===== src/rtl/gfx128_pkg.sv =====
// Shared types and constants for the barycentric factor generator.
package gfx128_pkg;

   typedef enum logic [1:0] {
      IDLE     = 2'd0,
      DIV      = 2'd1,
      WRITE    = 2'd2,
      WAIT_ACK = 2'd3
   } bary_state_t;

   localparam int unsigned POINT_WIDTH = 16;

   function automatic longint unsigned factor_one(input int unsigned pw);
      return 64'd1 << pw;
   endfunction

   localparam longint unsigned FACTOR_ONE = factor_one(POINT_WIDTH);

endpackage


===== src/rtl/gfx128_seq_div.sv =====
// Restoring unsigned divider, one quotient bit per step, quotient shifted in MSB-first.
module gfx128_seq_div #(
   parameter int unsigned W = 16
) (
   input  logic           clk_i,
   input  logic           rst_i,
   input  logic           load_i,
   input  logic           step_i,
   input  logic [2*W-1:0] dividend_i,
   input  logic [2*W-1:0] divisor_i,
   output logic [W-1:0]   quot_o
);

   logic [2*W:0] rem_q, rem_d;
   logic [W-1:0] quot_q, quot_d;
   logic [2*W:0] rem_sh;
   logic         ge;

   always_comb begin
      rem_d  = rem_q;
      quot_d = quot_q;
      rem_sh = {rem_q[2*W-1:0], 1'b0};
      // a carry out of the shift means 2r already exceeds any divisor
      ge     = rem_q[2*W] | (rem_sh >= {1'b0, divisor_i});
      if (load_i) begin
         rem_d = {1'b0, dividend_i};
      end else if (step_i) begin
         if (ge) begin
            rem_d  = rem_sh - {1'b0, divisor_i};
            quot_d = {quot_q[W-2:0], 1'b1};
         end else begin
            rem_d  = rem_sh;
            quot_d = {quot_q[W-2:0], 1'b0};
         end
      end
   end

   always_ff @(posedge clk_i or posedge rst_i) begin
      if (rst_i) begin
         rem_q  <= '0;
         quot_q <= '0;
      end else begin
         rem_q  <= rem_d;
         quot_q <= quot_d;
      end
   end

   assign quot_o = quot_q;

endmodule


===== src/rtl/gfx128_bary_div.sv =====
// Barycentric factor generator: f0 = e0/area, f1 = e1/area in fixed point, with
// a rasterizer-side write/ack consumer and an interpolator-side write/ack producer.
//
// state    | meaning
// IDLE     | waiting for a pixel on write_i
// DIV      | dividers stepping, point_width cycles
// WRITE    | clamp and register factors, raise write_o
// WAIT_ACK | holding result until ack_i, then pulse ack_o
module gfx128_bary_div
   import gfx128_pkg::*;
#(
   parameter int unsigned point_width = POINT_WIDTH
) (
   input  logic                     clk_i,
   input  logic                     rst_i,
   input  logic                     write_i,
   output logic                     ack_o,
   input  logic [point_width-1:0]   x_i,
   input  logic [point_width-1:0]   y_i,
   input  logic [2*point_width-1:0] e0_i,
   input  logic [2*point_width-1:0] e1_i,
   input  logic [2*point_width-1:0] area_i,
   output logic                     write_o,
   input  logic                     ack_i,
   output logic [point_width-1:0]   factor0_o,
   output logic [point_width-1:0]   factor1_o,
   output logic [point_width-1:0]   x_o,
   output logic [point_width-1:0]   y_o,
   output logic                     busy_o
);

   localparam int unsigned PW = point_width;
   localparam int unsigned CW = $clog2(PW + 1);
   localparam logic [PW-1:0] FACTOR_MAX = PW'(factor_one(PW) - 64'd1);

   function automatic logic [2*PW-1:0] mag(input logic [2*PW-1:0] v);
      return v[2*PW-1] ? (~v + 1'b1) : v;
   endfunction

   function automatic logic [PW-1:0] clamp(input logic mis, input logic [2*PW-1:0] e_mag,
                                           input logic [2*PW-1:0] a_mag,
                                           input logic [PW-1:0] quot);
      if (a_mag == '0)         return '0;
      else if (mis)            return '0;
      else if (e_mag >= a_mag) return FACTOR_MAX;
      else                     return quot;
   endfunction

   bary_state_t   state_q, state_d;
   logic [CW-1:0] count_q, count_d;
   logic [PW-1:0] x_q, x_d, y_q, y_d;
   logic [2*PW-1:0] e0_mag_q, e0_mag_d, e1_mag_q, e1_mag_d, area_mag_q, area_mag_d;
   logic          mis0_q, mis0_d, mis1_q, mis1_d;
   logic [PW-1:0] factor0_q, factor0_d, factor1_q, factor1_d;
   logic          write_q, write_d, ack_q, ack_d;
   logic          div_load, div_step;
   logic [PW-1:0] quot0, quot1;

   always_comb begin
      state_d    = state_q;
      count_d    = count_q;
      x_d        = x_q;
      y_d        = y_q;
      e0_mag_d   = e0_mag_q;
      e1_mag_d   = e1_mag_q;
      area_mag_d = area_mag_q;
      mis0_d     = mis0_q;
      mis1_d     = mis1_q;
      factor0_d  = factor0_q;
      factor1_d  = factor1_q;
      write_d    = 1'b0;
      ack_d      = 1'b0;
      div_load   = 1'b0;
      div_step   = 1'b0;
      unique case (state_q)
         IDLE: begin
            if (write_i) begin
               div_load   = 1'b1;
               x_d        = x_i;
               y_d        = y_i;
               e0_mag_d   = mag(e0_i);
               e1_mag_d   = mag(e1_i);
               area_mag_d = mag(area_i);
               mis0_d     = (e0_i[2*PW-1] != area_i[2*PW-1]) && (e0_i != '0);
               mis1_d     = (e1_i[2*PW-1] != area_i[2*PW-1]) && (e1_i != '0);
               count_d    = CW'(PW);
               state_d    = DIV;
            end
         end
         DIV: begin
            div_step = 1'b1;
            count_d  = count_q - 1'b1;
            if (count_q == CW'(1)) state_d = WRITE;
         end
         WRITE: begin
            factor0_d = clamp(mis0_q, e0_mag_q, area_mag_q, quot0);
            factor1_d = clamp(mis1_q, e1_mag_q, area_mag_q, quot1);
            write_d   = 1'b1;
            state_d   = WAIT_ACK;
         end
         WAIT_ACK: begin
            if (ack_i) begin
               ack_d   = 1'b1;
               state_d = IDLE;
            end
         end
         default: state_d = IDLE;
      endcase
   end

   always_ff @(posedge clk_i or posedge rst_i) begin
      if (rst_i) begin
         state_q    <= IDLE;
         count_q    <= '0;
         x_q        <= '0;
         y_q        <= '0;
         e0_mag_q   <= '0;
         e1_mag_q   <= '0;
         area_mag_q <= '0;
         mis0_q     <= 1'b0;
         mis1_q     <= 1'b0;
         factor0_q  <= '0;
         factor1_q  <= '0;
         write_q    <= 1'b0;
         ack_q      <= 1'b0;
      end else begin
         state_q    <= state_d;
         count_q    <= count_d;
         x_q        <= x_d;
         y_q        <= y_d;
         e0_mag_q   <= e0_mag_d;
         e1_mag_q   <= e1_mag_d;
         area_mag_q <= area_mag_d;
         mis0_q     <= mis0_d;
         mis1_q     <= mis1_d;
         factor0_q  <= factor0_d;
         factor1_q  <= factor1_d;
         write_q    <= write_d;
         ack_q      <= ack_d;
      end
   end

   // divisor comes from the latched magnitude, which is stable throughout DIV
   gfx128_seq_div #(.W(PW)) u_div0 (
      .clk_i      (clk_i),
      .rst_i      (rst_i),
      .load_i     (div_load),
      .step_i     (div_step),
      .dividend_i (mag(e0_i)),
      .divisor_i  (area_mag_q),
      .quot_o     (quot0)
   );

   gfx128_seq_div #(.W(PW)) u_div1 (
      .clk_i      (clk_i),
      .rst_i      (rst_i),
      .load_i     (div_load),
      .step_i     (div_step),
      .dividend_i (mag(e1_i)),
      .divisor_i  (area_mag_q),
      .quot_o     (quot1)
   );

   assign write_o   = write_q;
   assign ack_o     = ack_q;
   assign factor0_o = factor0_q;
   assign factor1_o = factor1_q;
   assign x_o       = x_q;
   assign y_o       = y_q;
   assign busy_o    = (state_q != IDLE);

endmodule


===== config.mk =====
export PLATFORM = asap7
export DESIGN_NAME = gfx128_bary_div
export DESIGN_NICKNAME = d
export VERILOG_FILES = /design/src/rtl/gfx128_pkg.sv /design/src/rtl/gfx128_seq_div.sv /design/src/rtl/gfx128_bary_div.sv
export SDC_FILE = /design/constraint.sdc
export NUM_CORES = 1
export LEC_CHECK = 0
export ABC_AREA = 1
export BUFFER_PORTS_ARGS = -buffer_cell BUFx2_ASAP7_75t_R
export CAP_MARGIN = 10
export CORE_MARGIN = 0.75
export CORE_UTILIZATION = 35
export CORNER = WC
export CTS_BUF_LIST = BUFx4_ASAP7_75t_R BUFx8_ASAP7_75t_R
export DETAILED_ROUTE_END_ITERATION = 10
export GPL_TIMING_DRIVEN = 0
export HOLD_SLACK_MARGIN = 8.0
export SETUP_SLACK_MARGIN = 20.0
export SLEW_MARGIN = 20
export SYNTH_ARGS = -nofsm -noshare
export SYNTH_HDL_FRONTEND = slang
export SYNTH_SLANG_ARGS = --single-unit

===== constraint.sdc =====
# times in ps, capacitances in fF
create_clock -name clk_i -period 2170 [get_ports clk_i]
set_input_delay 542.5 -clock clk_i [delete_from_list [all_inputs] [get_ports clk_i]]
set_output_delay 542.5 -clock clk_i [all_outputs]
set_load 1 [all_outputs]

---- Yosys cells after proc, flatten, opt, wreduce, memory -nomap -nowiden ----
Cells that the tools add are included.
storage, ports and cells
  input port bits ......................... 132
  logic and storage cells ................. 84
  bits in latches ......................... 0
  output and inout port bits .............. 67
  memories kept ........................... 0
  memory bits (writable) .................. 0
  memory bits (read-only) ................. 0
  flip-flop bits (word level) ............. 269
cells by class
  $add $sub $neg .......................... 6
  shifts and indexed selects .............. 0
  mux-type cells .......................... 29
  $lt $le $gt $ge ......................... 4
  equality and inequality tests ........... 9
  multipliers ............................. 0
  bitwise logic cells ..................... 6
  reduce and logical (&&, ||, !) cells .... 13
  divide/modulo/power cells ............... 0
operators with widths
  kind                                                                   number
  33-bit 2-to-1 mux                                                      6
  32-bit by 1-bit adder with 32-bit output, second input constant        3
  16-bit 2-to-1 mux                                                      6
  32-bit 2-to-1 mux                                                      3
  32-bit NOT                                                             3
  33-bit by 32-bit >= comparator with 1-bit output                       2
  33-bit by 32-bit subtractor with 33-bit output                         2
  32-bit >= comparator                                                   2
  32-bit nonzero test                                                    2
  32-bit zero test                                                       1
  5-bit one-hot mux with 2 select lines                                  1
  1-bit 2-to-1 mux                                                       8
  2-bit one-hot mux with 4 select lines                                  1
  2-bit 2-to-1 mux                                                       3
  2-bit inequality test, second input constant                           3
  2-bit AND reduction                                                    3
  2-bit nonzero test                                                     3
  5-bit by 1-bit equality test with 1-bit output, second input constant  1
  5-bit 2-to-1 mux                                                       1
  5-bit by 1-bit subtractor with 5-bit output, second input constant     1
  2-bit equality test, second input constant                             2
  3-bit AND reduction                                                    1
  2-bit by 1-bit equality test with 1-bit output, second input constant  1
  1-bit logical AND                                                      2
  4 further kinds                                                        6

---- Depth between registers and ports, before layout ----
Gate-level depths: netlist of the first run.
  depth after elaboration ................. 5
  depth in mapped cells ................... 15
  depth with buffers taken out ............ 14

---- Modules after synthesis ----
From an unflattened synthesis of the first run, not the netlist that was laid out.
second synthesis, totals
  cells, all modules ...................... 2,955
  area, all modules ....................... 362.561 µm²
by module, submodules not included
  module           times used  cells an instance  area an instance (µm²)  seq. area each (µm²)
  gfx128_bary_div  1           1,395              182.877                 64.823
  gfx128_seq_div   2           780                89.842                  18.575

---- Worst setup path after synthesis of the first run ----
OpenSTA, ideal clock, no wires.
  path kind ............................... input port to flip-flop
  start point ............................. input e0_i[0]
  end point ............................... register u_div0.rem_q[19]
  setup time .............................. 36.3 ps
  data arrival time ....................... 900.9 ps
  path buffers ............................ 0
  slack ................................... 1,232.8 ps
  stages on the path ...................... 10
  required time ........................... 2,133.7 ps
  path through ............................ INVx1 > AND3x1 > NAND2x1 > NOR3x1 > AND3x1 > NOR2x1 > XOR2x2 > NOR2x1 > NOR2x1 > AOI21x1
on the way
  word-level cells in the longest chain between the ends .. 4
ends and longest elaborated chain
  element                                   line                   source
  start: declaration                        gfx128_bary_div.sv:20  input logic [2*point_width-1:0] e0_i,
  32-bit NOT                                gfx128_bary_div.sv:37  return v[2*PW-1] ? (~v + 1'b1) : v;
  32-bit by 1-bit adder with 32-bit output  gfx128_bary_div.sv:37
  32-bit 2-to-1 mux                         gfx128_bary_div.sv:37
  33-bit 2-to-1 mux                         gfx128_seq_div.sv:25   if (load_i) begin
  end signal: assignment                    gfx128_seq_div.sv:43   rem_q <= rem_d;
  end: declaration                          gfx128_seq_div.sv:14   logic [2*W:0] rem_q, rem_d;
Every way passes these cells.
A chain may end at the register's enable or synchronous reset.

---- Worst setup path after layout of the first run ----
  start point ............................. input e1_i[0]
  end point ............................... register u_div1.rem_q[30]
on the way
  word-level cells in the longest chain between the ends .. 4
ends and longest elaborated chain
  element                                   line                   source
  start: declaration                        gfx128_bary_div.sv:21  input logic [2*point_width-1:0] e1_i,
  32-bit NOT                                gfx128_bary_div.sv:37
  32-bit by 1-bit adder with 32-bit output  gfx128_bary_div.sv:37
  32-bit 2-to-1 mux                         gfx128_bary_div.sv:37
  33-bit 2-to-1 mux                         gfx128_seq_div.sv:25
  end signal: assignment                    gfx128_seq_div.sv:43
  end: declaration                          gfx128_seq_div.sv:14
Every way passes these cells.

==> flow_summary.json, run 1 <==
{
  "cts-root-buf": "BUFx8",
  "ys_async_sr_fraction": 1.00,
  "vias_per_cell": 7.17,
  "ant_nets": 0,
  "slowest_delay_ps": 67,
  "power_leakage_nw": 3730,
  "synth.cell_area_sq_um": 347,
  "nFillCells": 5282,
  "crit_family": "simple AND/OR/NAND/NOR gates",
  "globalRouteTotalUtil": 0.107,
  "worstMarginPinSlew_ps": 185,
  "synth_area_leader_cell": "DFFASRHQNx1",
  "fin_crit_ps": 938,
  "finalHoldViolations": 0,
  "grt_max_degree": 32,
  "drt-pass1-iter-count": 6,
  "cts.sinks": 269,
  "grt_overflow_total": 0,
  "cts_tree": "done",
  "slew_headroom": 0.423,
  "finalSetupViolCount": 0,
  "cp.depth": 11,
  "drc_errors": 0,
  "synth.most_common_cell": "INVx1",
  "grt_pass1_vias": 23400,
  "clock_latency_ps": 124,
  "maxSlewViolCount": 0,
  "maxCapViolCount": 0,
  "path_class": "input port to flop",
  "synth_common_cells": "INVx1, NOR2x1, AOI21x1",
  "clk_path_buf_depth": 3,
  "htree_levels": 2,
  "r2r_slack_ps": 1470,
  "ys_top_cells_by_area": "DFFASRHQNx1, AOI21x1, OAI21x1",
  "peakVddDrop_v": 0.000819,
  "syn_inst": 2856,
  "numCtsBuffers": 37,
  "fp.dieH_um": 33.0,
  "die_area_sq_um": 1090,
  "drt-wirelength-per-cell_um": 2.64,
  "synth.avg_cell_area_sq_um": 0.121,
  "max_freq_mhz": 1070,
  "cpMaxStageDelayCell": "NOR3x1",
  "critPathLaunch": "e1_i[0]",
  "multi_input_area_sq_um": 212,
  "fin_tns_setup_ps": 0,
  "hold_path.class": "flop to flop",
  "fin_skew_ps": 8.58,
  "fin_nets": 3504,
  "cellPowerDensity_nw_per_um2": 3280,
  "ys_seq_elements": 269,
  "r2r_end": "u_div1.rem_q[26]",
  "antennaDiodeCount": 0,
  "drt_iter0_drc": 403,
  "crit_end": "u_div1.rem_q[30]",
  "yosysSeqAreaShare": 0.294,
  "rsz0062_at_grt": "no",
  "yosysTopAreaCellShare": 0.294,
  "ys.flop_type": "DFFASRHQNx1",
  "post_cts_resized": 0,
  "cts_setup_buffers": 0,
  "period_share": 0.432,
  "ff2ff_path_depth": 14,
  "worstPathMaxFanout": 7,
  "vias": 26500,
  "port_buffers": 197,
  "drive_gt1_frac": 0.254,
  "rr_startpoint": "area_mag_q[1]",
  "row_count": 116,
  "area.sequential_sq_um": 102,
  "yosysWarnings": 1,
  "hold_buffers": 0,
  "cp_cell_sequence": "BUFx2 -> NOR2x1 -> AND3x1 -> NAND2x1 -> NOR3x1 -> NAND3x1 -> NOR2x1 -> NAND2x1 -> AO21x1 -> AOI21x1 -> AOI21x1",
  "ys_types": 44,
  "start_util": 0.352,
  "status": "complete, no violations",
  "grt_pass1_wl_um": 14100,
  "clk_pin_slew_ps": 20,
  "hold_ws_ps": 81.2,
  "coreArea_sq_um": 984,
  "cp_data_arrival_time_ps": 1027,
  "crit_required_ps": 2259,
  "io_pins": 199,
  "crit_buf_inv": 1,
  "wl_um": 9730,
  "syn_to_final_growth_pct": 13.8,
  "cp-end-kind": "flop",
  "gp_congestion": 0.587,
  "dp.final_hpwl_um": 8010,
  "die_x_um": 33.0,
  "start_kind": "input port"
}
[worst register-to-register path, stage by stage, from the launching register on]
cell	delay [ps]
DFFASRHQNx1	126
BUFx3	64
INVx2	37
NOR2x1	43
NOR2x1	35
NAND2x1	30
NOR2x1	29
NAND2x1	30
OAI21x1	23
AOI21x1	72
NAND2x2	48
BUFx6f	50
NAND3x1	33
AOI21x1	22
AOI21x1	25
[layout make-up]
cell class              count  share of cell area
clock inverters             5             0.00111
well taps                 291              0.0215
clock buffers              61              0.0243
flip-flops and latches    269               0.258
tie cells                 269              0.0298
multi-input cells        1986               0.537
inverters                 475              0.0533
plain buffers             125              0.0300
repair buffers            207              0.0442
[placed cells by master, fill, tap and decap left out, types with 20 or more instances in the layout]
master         n
NAND3x1       22
OR3x1         40
XNOR2x2       43
OA21x2        68
NOR2x1       333
OAI21x1      250
XOR2x2       136
AO21x1       231
BUFx8         46
AND2x2       139
TIEHIx1      269
AO22x1        29
BUFx2        278
NAND2x1      237
AOI21x1      282
AND3x1        44
AOI22x1       20
BUFx6f        24
INVx1        460
DFFASRHQNx1  269
[sequential cells by signal (all words and copies together) (netlist names), 32 cells and up]
signal and count:
u_div0.rem_q 33, e0_mag_q 32, e1_mag_q 32, u_div1.rem_q 33, area_mag_q 32
[kinds of logic (layout without fill, tap and decap cells)]
family | count (synthesis) | count (layout) | synth area share
and+or+nand+nor | 880 | 880 | 0.233
xor gates and xnor gates | 179 | 179 | 0.0828
buffers and inverters | 600 | 873 | 0.0947
AOI/OAI and AO/OA | 906 | 906 | 0.287
adders and majority gates | 21 | 21 | 0.00836
DFF | 269 | 269 | 0.294
other | 1 | 269 | 0.000126
[power by group]
part / total, W / leakage, nW / switching, W / internal (W)
sequential: 0.000250 / 627 / 0.0000521 / 0.000197
clock: 0.000112 / 184 / 0.0000454 / 0.0000663
combinational: 0.000933 / 2920 / 0.000523 / 0.000408
total: 0.00130 / 3730 / 0.000620 / 0.000671
[worst min-delay path by stage]
stage	from	to	slack, ps	depth (start not counted)
floorplan	factor1_o[10]	factor1_o[10]	79	1
global placement	factor1_o[1]	factor1_o[1]	82	1
detailed placement	factor1_o[4]	factor1_o[4]	83	1
CTS	factor1_o[4]	factor1_o[4]	83	1
global route	factor1_o[4]	factor1_o[4]	85	1
finish	factor1_o[4]	factor1_o[4]	81	1
[per-stage QoR]
| stage | setup slack [ps] | util | instance area [sq um] | cells | total power, W |
|---|---|---|---|---|---|
| global route | 1226 | 0.401 | 395 | 3688 | 0.00135 |
| global placement | -147 | 0.388 | 381 | 3612 | 0.00118 |
| CTS | 1249 | 0.401 | 395 | 3688 | 0.00130 |
| floorplan | 319 | - | 359 | 3124 | 0.00105 |
| finish | 1232 | 0.401 | 395 | 3688 | 0.00130 |
| detailed placement | 1112 | 0.391 | 385 | 3622 | 0.00118 |
[layer usage]
layer,global-route usage,wire length [um],up-vias
M4,0.0220,834,265
M1,-,-,9916
M5,0.0236,352,2
M6,0,0,0
M7,0,0,-
M2,0.252,3730,14900
M3,0.223,4810,1411
(Power assumes the default switching activity.)
==> inputs of run 2 (changes only) <==
- ABC_AREA: 1 -> 0
- clock period: 2170 -> 850 ps (I/O delays scaled with it)
==> flow_summary.json, run 2 <==
{
  "gp_congestion": 0.640,
  "fin_skew_ps": 9.93,
  "ant_nets": 0,
  "synth_area_leader_cell": "DFFASRHQNx1",
  "p_int_w": 0.00183,
  "hold_path.class": "flop to flop",
  "drt-pass1-iter-count": 4,
  "period_share": 0.971,
  "cts_tree": "done",
  "path_class": "input port to flop",
  "grt_pass1_vias": 22100,
  "vias": 25100,
  "start_kind": "input port",
  "syn_to_final_growth_pct": 15.1,
  "maxCapViolCount": 0,
  "fp.dieH_um": 31.2,
  "peakVddDrop_v": 0.00270,
  "pwr-share-comb": 0.690,
  "crit_required_ps": 938,
  "worstPathMaxFanout": 7,
  "synth.avg_cell_area_sq_um": 0.135,
  "die_x_um": 31.2,
  "grt_pass1_wl_um": 13500,
  "grt_overflow_total": 0,
  "antennaDiodeCount": 0,
  "final_common_cell": "BUFx2",
  "synth_common_cells": "DFFASRHQNx1, INVx1, XNOR2x2",
  "wl_m4_um": 1070,
  "row_count": 109,
  "drc_errors": 0,
  "max_freq_mhz": 1210,
  "finalSetupViolCount": 0,
  "start_util": 0.354,
  "fin_tns_setup_ps": 0,
  "clock_latency_ps": 125,
  "slew_headroom": 0.125,
  "cts.sinks": 269,
  "wl_m3_um": 4740,
  "die_area_sq_um": 975,
  "mostFrequentLayoutCells": "BUFx2, DFFASRHQNx1, TIEHIx1",
  "fin_crit_ps": 825,
  "ys_top_cells_by_area": "DFFASRHQNx1, XNOR2x2, OA21x2",
  "hold-path-cell-count": 1,
  "clk_pin_slew_ps": 20,
  "ys_types": 43,
  "drive_gt1_frac": 0.450,
  "synth.most_common_cell": "DFFASRHQNx1",
  "holdPathEnd": "e0_mag_q[5]",
  "port_buffers": 196,
  "numCtsBuffers": 39,
  "status": "complete, no violations",
  "yosysWarnings": 1,
  "wl_m2_um": 3410,
  "hp-start": "e0_mag_q[5]",
  "yosysTopAreaCellShare": 0.330,
  "ys.flop_type": "DFFASRHQNx1",
  "clk_path_buf_depth": 3,
  "synth.cell_area_sq_um": 309,
  "drt-wirelength-per-cell_um": 3.09,
  "syn_inst": 2285,
  "finalHoldViolations": 0,
  "cellPowerDensity_nw_per_um2": 8550,
  "drt_iter0_drc": 654,
  "power_leakage_nw": 3520,
  "globalRouteTotalUtil": 0.115,
  "hold_buffers": 0,
  "cp-end-kind": "flop",
  "rr_startpoint": "area_mag_q[1]",
  "cp_data_arrival_time_ps": 913,
  "cts-root-buf": "BUFx8",
  "coreArea_sq_um": 874,
  "fin_nets": 2938,
  "r2r_end": "factor0_o[15]",
  "clkPwrFrac": 0.093,
  "top_regs": "u_div0.rem_q: 33 flops, u_div1.rem_q: 33 flops",
  "finalPower_w": 0.00305,
  "worstMarginPinSlew_ps": 280,
  "vias_per_cell": 8.09,
  "r2r_slack_ps": 29,
  "maxSlewViolCount": 0,
  "p_sw_w": 0.00121,
  "switching_share": 0.397,
  "fin_area_sq_um": 356,
  "yosysSeqAreaShare": 0.330,
  "seqPwrFrac": 0.217,
  "ff2ff_path_depth": 14,
  "grt_max_degree": 77,
  "dp.final_hpwl_um": 7430,
  "rsz0062_at_grt": "no",
  "wl_um": 9600,
  "ys_async_sr_fraction": 1.00,
  "io_pins": 199,
  "htree_levels": 2,
  "ys_seq_elements": 269,
  "dpl_cell_area_sq_um": 345
}
[run 2: changes by cell type after synthesis, moves of 61 or more]
cell | before | now
AND3x1 | 44 | 105
AO21x1 | 231 | 104
AOI21x1 | 282 | 140
INVx1 | 461 | 240
NAND2x1 | 237 | 87
NOR2x1 | 333 | 35
OA211x2 | 8 | 100
OA21x2 | 68 | 185
OAI21x1 | 250 | 35
XNOR2x2 | 43 | 218
XOR2x2 | 136 | 42
[run 2: cell type report]
cell class / instances / area (sq um)
multi-input cells: 1633 / 186
well taps: 273 / 7.96
tie cells: 269 / 11.8
inverters: 240 / 10.7
clock inverters: 12 / 1.09
plain buffers: 142 / 10.5
fillers: 4351 / 518
flip-flops and latches: 269 / 102
clock buffers: 57 / 9.24
repair buffers: 210 / 16.4
[run 2: worst max-delay path by stage]
stage,from,to,slack (ps),depth (start not counted)
floorplan,e0_i[0],u_div0.rem_q[30],-65,11
global placement,e0_i[0],u_div0.rem_q[30],-149,12
detailed placement,e0_i[0],u_div0.rem_q[30],-161,12
CTS,e0_i[0],u_div0.rem_q[30],19,12
global route,area_mag_q[1],factor0_o[0],25,14
finish,e1_i[0],u_div1.rem_q[30],25,12
[run 2: through the flow]
stage               setup WS, ps   util  hold WS [ps]  std cells
floorplan                  -64.7      -          79.2       2553
global placement            -149  0.393          83.0       3022
detailed placement          -161  0.394          84.1       3025
CTS                         18.5  0.407          84.1       3101
global route                24.6  0.407          86.3       3105
finish                      24.6  0.407          83.8       3105
[run 2: repair_timing]
item / in CTS / in global routing
resized for setup: 1 / 5
setup endpoints to repair: 26 / 9
pin swaps: 4 / 8
setup buffers: 7 / 4
[run 2: cells by family after synthesis]
group,Yosys count,synth area share
AO/OA/AOI/OAI,694,0.261
XOR/XNOR,261,0.135
adder cells (fa/ha/maj),59,0.0255
buffers and inverters,382,0.0676
flip-flops,269,0.330
other,1,0.000141
AND/OR/NAND/NOR,619,0.181
[run 2: critical path: stages]
cell and delay, ps:
BUFx2 37, OR4x1 81, OR4x1 70, OR4x1 74, OR4x1 84, OR3x2 81
OR3x1 69, OR3x1 50, AND2x2 31, XNOR2x2 46, OA211x2 52, AOI21x1 20
[run 2: power by group through the flow]
stage,clock (W),sequential (W),combinational [W]
floorplan,0,0.000639,0.00177
global placement,0,0.000667,0.00204
detailed placement,0,0.000667,0.00206
CTS,0.000286,0.000659,0.00207
global route,0.000299,0.000669,0.00217
finish,0.000285,0.000660,0.00210
[run 2: per-layer routing]
metal  vias up  track usage  part of all wire
M1        8684            -                 -
M2       14300        0.262              0.35
M3        1852        0.239              0.49
M4         308       0.0309              0.11
M5           2       0.0289             0.039
M6           0            0                 0
M7           -            0                 0
==> inputs of run 3 (changes only) <==
- CAP_MARGIN: 10 -> unset
- SYNTH_HIERARCHICAL: unset -> 1
- SYNTH_MINIMUM_KEEP_SIZE: unset -> 0
==> flow_summary.json, run 3 <==
{
  "cts.sinks": 269,
  "max_freq_mhz": 1220,
  "grt_overflow_total": 0,
  "worstPathMaxFanout": 9,
  "drt_iter0_drc": 648,
  "synth.avg_cell_area_sq_um": 0.133,
  "vias": 25500,
  "rsz0062_at_grt": "yes",
  "wl_m2_um": 3750,
  "port_buffers": 196,
  "synth.most_common_cell": "INVx1",
  "cts-root-buf": "BUFx8",
  "status": "complete, no violations",
  "mostFrequentLayoutCells": "BUFx2, DFFASRHQNx1, TIEHIx1",
  "maxCapViolCount": 0,
  "die_area_sq_um": 1030,
  "maxSlewViolCount": 0,
  "ys_types": 48,
  "vias_per_cell": 7.77,
  "cellPowerDensity_nw_per_um2": 8070,
  "drc_errors": 0,
  "fp.dieH_um": 32.1,
  "path_class": "flop to flop",
  "yosysSeqAreaShare": 0.312,
  "m2_usage": 0.260,
  "ys_async_sr_fraction": 1.00,
  "globalRouteTotalUtil": 0.107,
  "yosysWarnings": 34,
  "die_x_um": 32.1,
  "switching_share": 0.409,
  "io_pins": 199,
  "ant_nets": 0,
  "antennaDiodeCount": 0,
  "syn_inst": 2462,
  "pwr-share-comb": 0.695,
  "period_share": 0.962,
  "seqPwrFrac": 0.213,
  "crit_required_ps": 937,
  "clkPwrFrac": 0.092,
  "grt_busiest_layer": "M2",
  "syn_to_final_growth_pct": 14.4,
  "clock_latency_ps": 123,
  "start_util": 0.351,
  "coreArea_sq_um": 933,
  "clk_path_buf_depth": 3,
  "ys.flop_type": "DFFASRHQNx1",
  "top_regs": "u_div0/rem_q: 33 flops, u_div1/rem_q: 33 flops",
  "synth_area_leader_cell": "DFFASRHQNx1",
  "grt_pass1_vias": 22000,
  "p_sw_w": 0.00124,
  "final_common_cell": "BUFx2",
  "ys_seq_elements": 269,
  "synth.cell_area_sq_um": 327,
  "gr-usage-m4": 0.0304,
  "wl_um": 9480,
  "grt_pass1_wl_um": 13600,
  "fin_ws_ps": 32.3,
  "pre_cts_slack_ps": -83.8,
  "synth_common_cells": "INVx1, DFFASRHQNx1, OA21x2",
  "hold_buffers": 0,
  "row_count": 113,
  "finalHoldViolations": 0,
  "fin_tns_setup_ps": 0,
  "wl_m3_um": 4560,
  "start_kind": "flop",
  "drt-pass1-iter-count": 4,
  "dp.final_hpwl_um": 7520,
  "fin_crit_ps": 818,
  "finalSetupViolCount": 0,
  "drive_gt1_frac": 0.418,
  "hold_path.class": "flop to flop",
  "cp-end-kind": "flop",
  "grt_max_degree": 46,
  "numCtsBuffers": 39,
  "nFillCells": 4897,
  "fin_nets": 3111,
  "fin_skew_ps": 9.80,
  "cp_data_arrival_time_ps": 905,
  "peakVddDrop_v": 0.00233,
  "final_util": 0.402,
  "worstMarginPinSlew_ps": 239,
  "gp_congestion": 0.602,
  "clk_pin_slew_ps": 21,
  "yosysTopAreaCellShare": 0.312,
  "ys_top_cells_by_area": "DFFASRHQNx1, XOR2x2, OA21x2",
  "grt_util_m3": 0.214,
  "wl_m4_um": 949,
  "cts_tree": "done",
  "htree_levels": 2,
  "power_leakage_nw": 3630,
  "drt-wirelength-per-cell_um": 2.88,
  "p_int_w": 0.00178,
  "slew_headroom": 0.252
}
-- run 3: cell types whose count changed in the layout (fill, tap and decap cells not counted), sizes merged, moves of 47 or more --
| cell | change |
|---|---|
| AND2 | -116 |
| AND3 | -80 |
| AOI21 | -112 |
| NAND2 | +57 |
| NOR2 | +69 |
| OA21 | +47 |
| OA211 | -56 |
| OR2 | +55 |
| OR3 | +82 |
| XNOR2 | -74 |
| XOR2 | +110 |
-- run 3: through the flow --
step	total power (W)	hold slack (ps)	cell area, sq um	std cells
after CTS	0.00301	98.9	374	3282
after floorplan	0.00243	92.8	339	2728
after detailed placement	0.00273	98.8	364	3216
after global routing	0.00313	102	374	3285
final	0.00302	99.3	374	3285
after global placement	0.00272	98.4	361	3207
-- run 3: power by group through the flow --
| stage | Sequential (W) | Clock, W | Combinational (W) |
|---|---|---|---|
| 2_1_floorplan | 0.000625 | 0 | 0.00180 |
| 4_1_cts | 0.000643 | 0.000279 | 0.00209 |
| 5_1_grt | 0.000653 | 0.000292 | 0.00218 |
| 3_3_place_gp | 0.000649 | 0 | 0.00207 |
| 6_report | 0.000645 | 0.000277 | 0.00210 |
| 3_5_place_dp | 0.000647 | 0 | 0.00208 |
-- run 3: worst max-delay path, cell delays in order (launching register included) --
cell         delay [ps]
DFFASRHQNx1         139
INVx1                78
BUFx2                71
AOI211x1             38
OA211x2              61
OA21x2               41
OA21x2               36
OR4x1                60
AOI21x1              69
INVx3                54
AND2x2               49
XNOR2x2              42
AO221x1              35
-- run 3: repair_timing --
item,4_1_cts,5_1_grt
cloned,0,0
endpoints found under the hold margin,0,0
setup buffers,0,3
setup endpoints to repair,88,15
gates resized for setup,3,10
-- run 3: worst paths after layout --
kind                                    to  slack (ps)            from  depth (start not counted)
setup / recovery           u_div1/rem_q[9]          32  area_mag_q[18]                         12
hold / removal                  count_q[4]          99      count_q[4]                          1
setup reg to reg           u_div1/rem_q[9]          32  area_mag_q[18]                         12
hold reg to reg                 count_q[4]          99      count_q[4]                          1
max in group asynchronous           y_o[0]         525           rst_i                          5
min in group asynchronous     e1_mag_q[26]         119           rst_i                          2
-- run 3: cell type report --
cell class,count,area [sq um],share of cell area
clock buffers,57,9.10,0.0243
flip-flops and latches,269,102,0.272
repair buffers,208,17.2,0.0459
tie cells,269,11.8,0.0314
plain buffers,178,13.9,0.0371
inverters,272,12.2,0.0327
multi-input cells,1740,199,0.533
clock inverters,9,0.612,0.00164
well taps,283,8.25,0.0220
-- run 3: cell families (layout without fill, tap and decap cells) --
kind of cell / after synthesis / after routing / synth area share
DFF: 269 / 269 / 0.312
adders and majority gates: 50 / 50 / 0.0205
and+or+nand+nor: 748 / 748 / 0.209
buffers and inverters: 450 / 724 / 0.0788
xor gates and xnor gates: 297 / 297 / 0.147
AOI/OAI and AO/OA: 645 / 645 / 0.233
other: 3 / 269 / 0.000401
-- run 3: routing by layer --
layer / up-vias / part of all wire
M1: 9191 / -
M2: 14500 / 0.40
M3: 1612 / 0.48
M4: 202 / 0.10
M5: 0 / 0.022
M6: 0 / 0
M7: - / 0
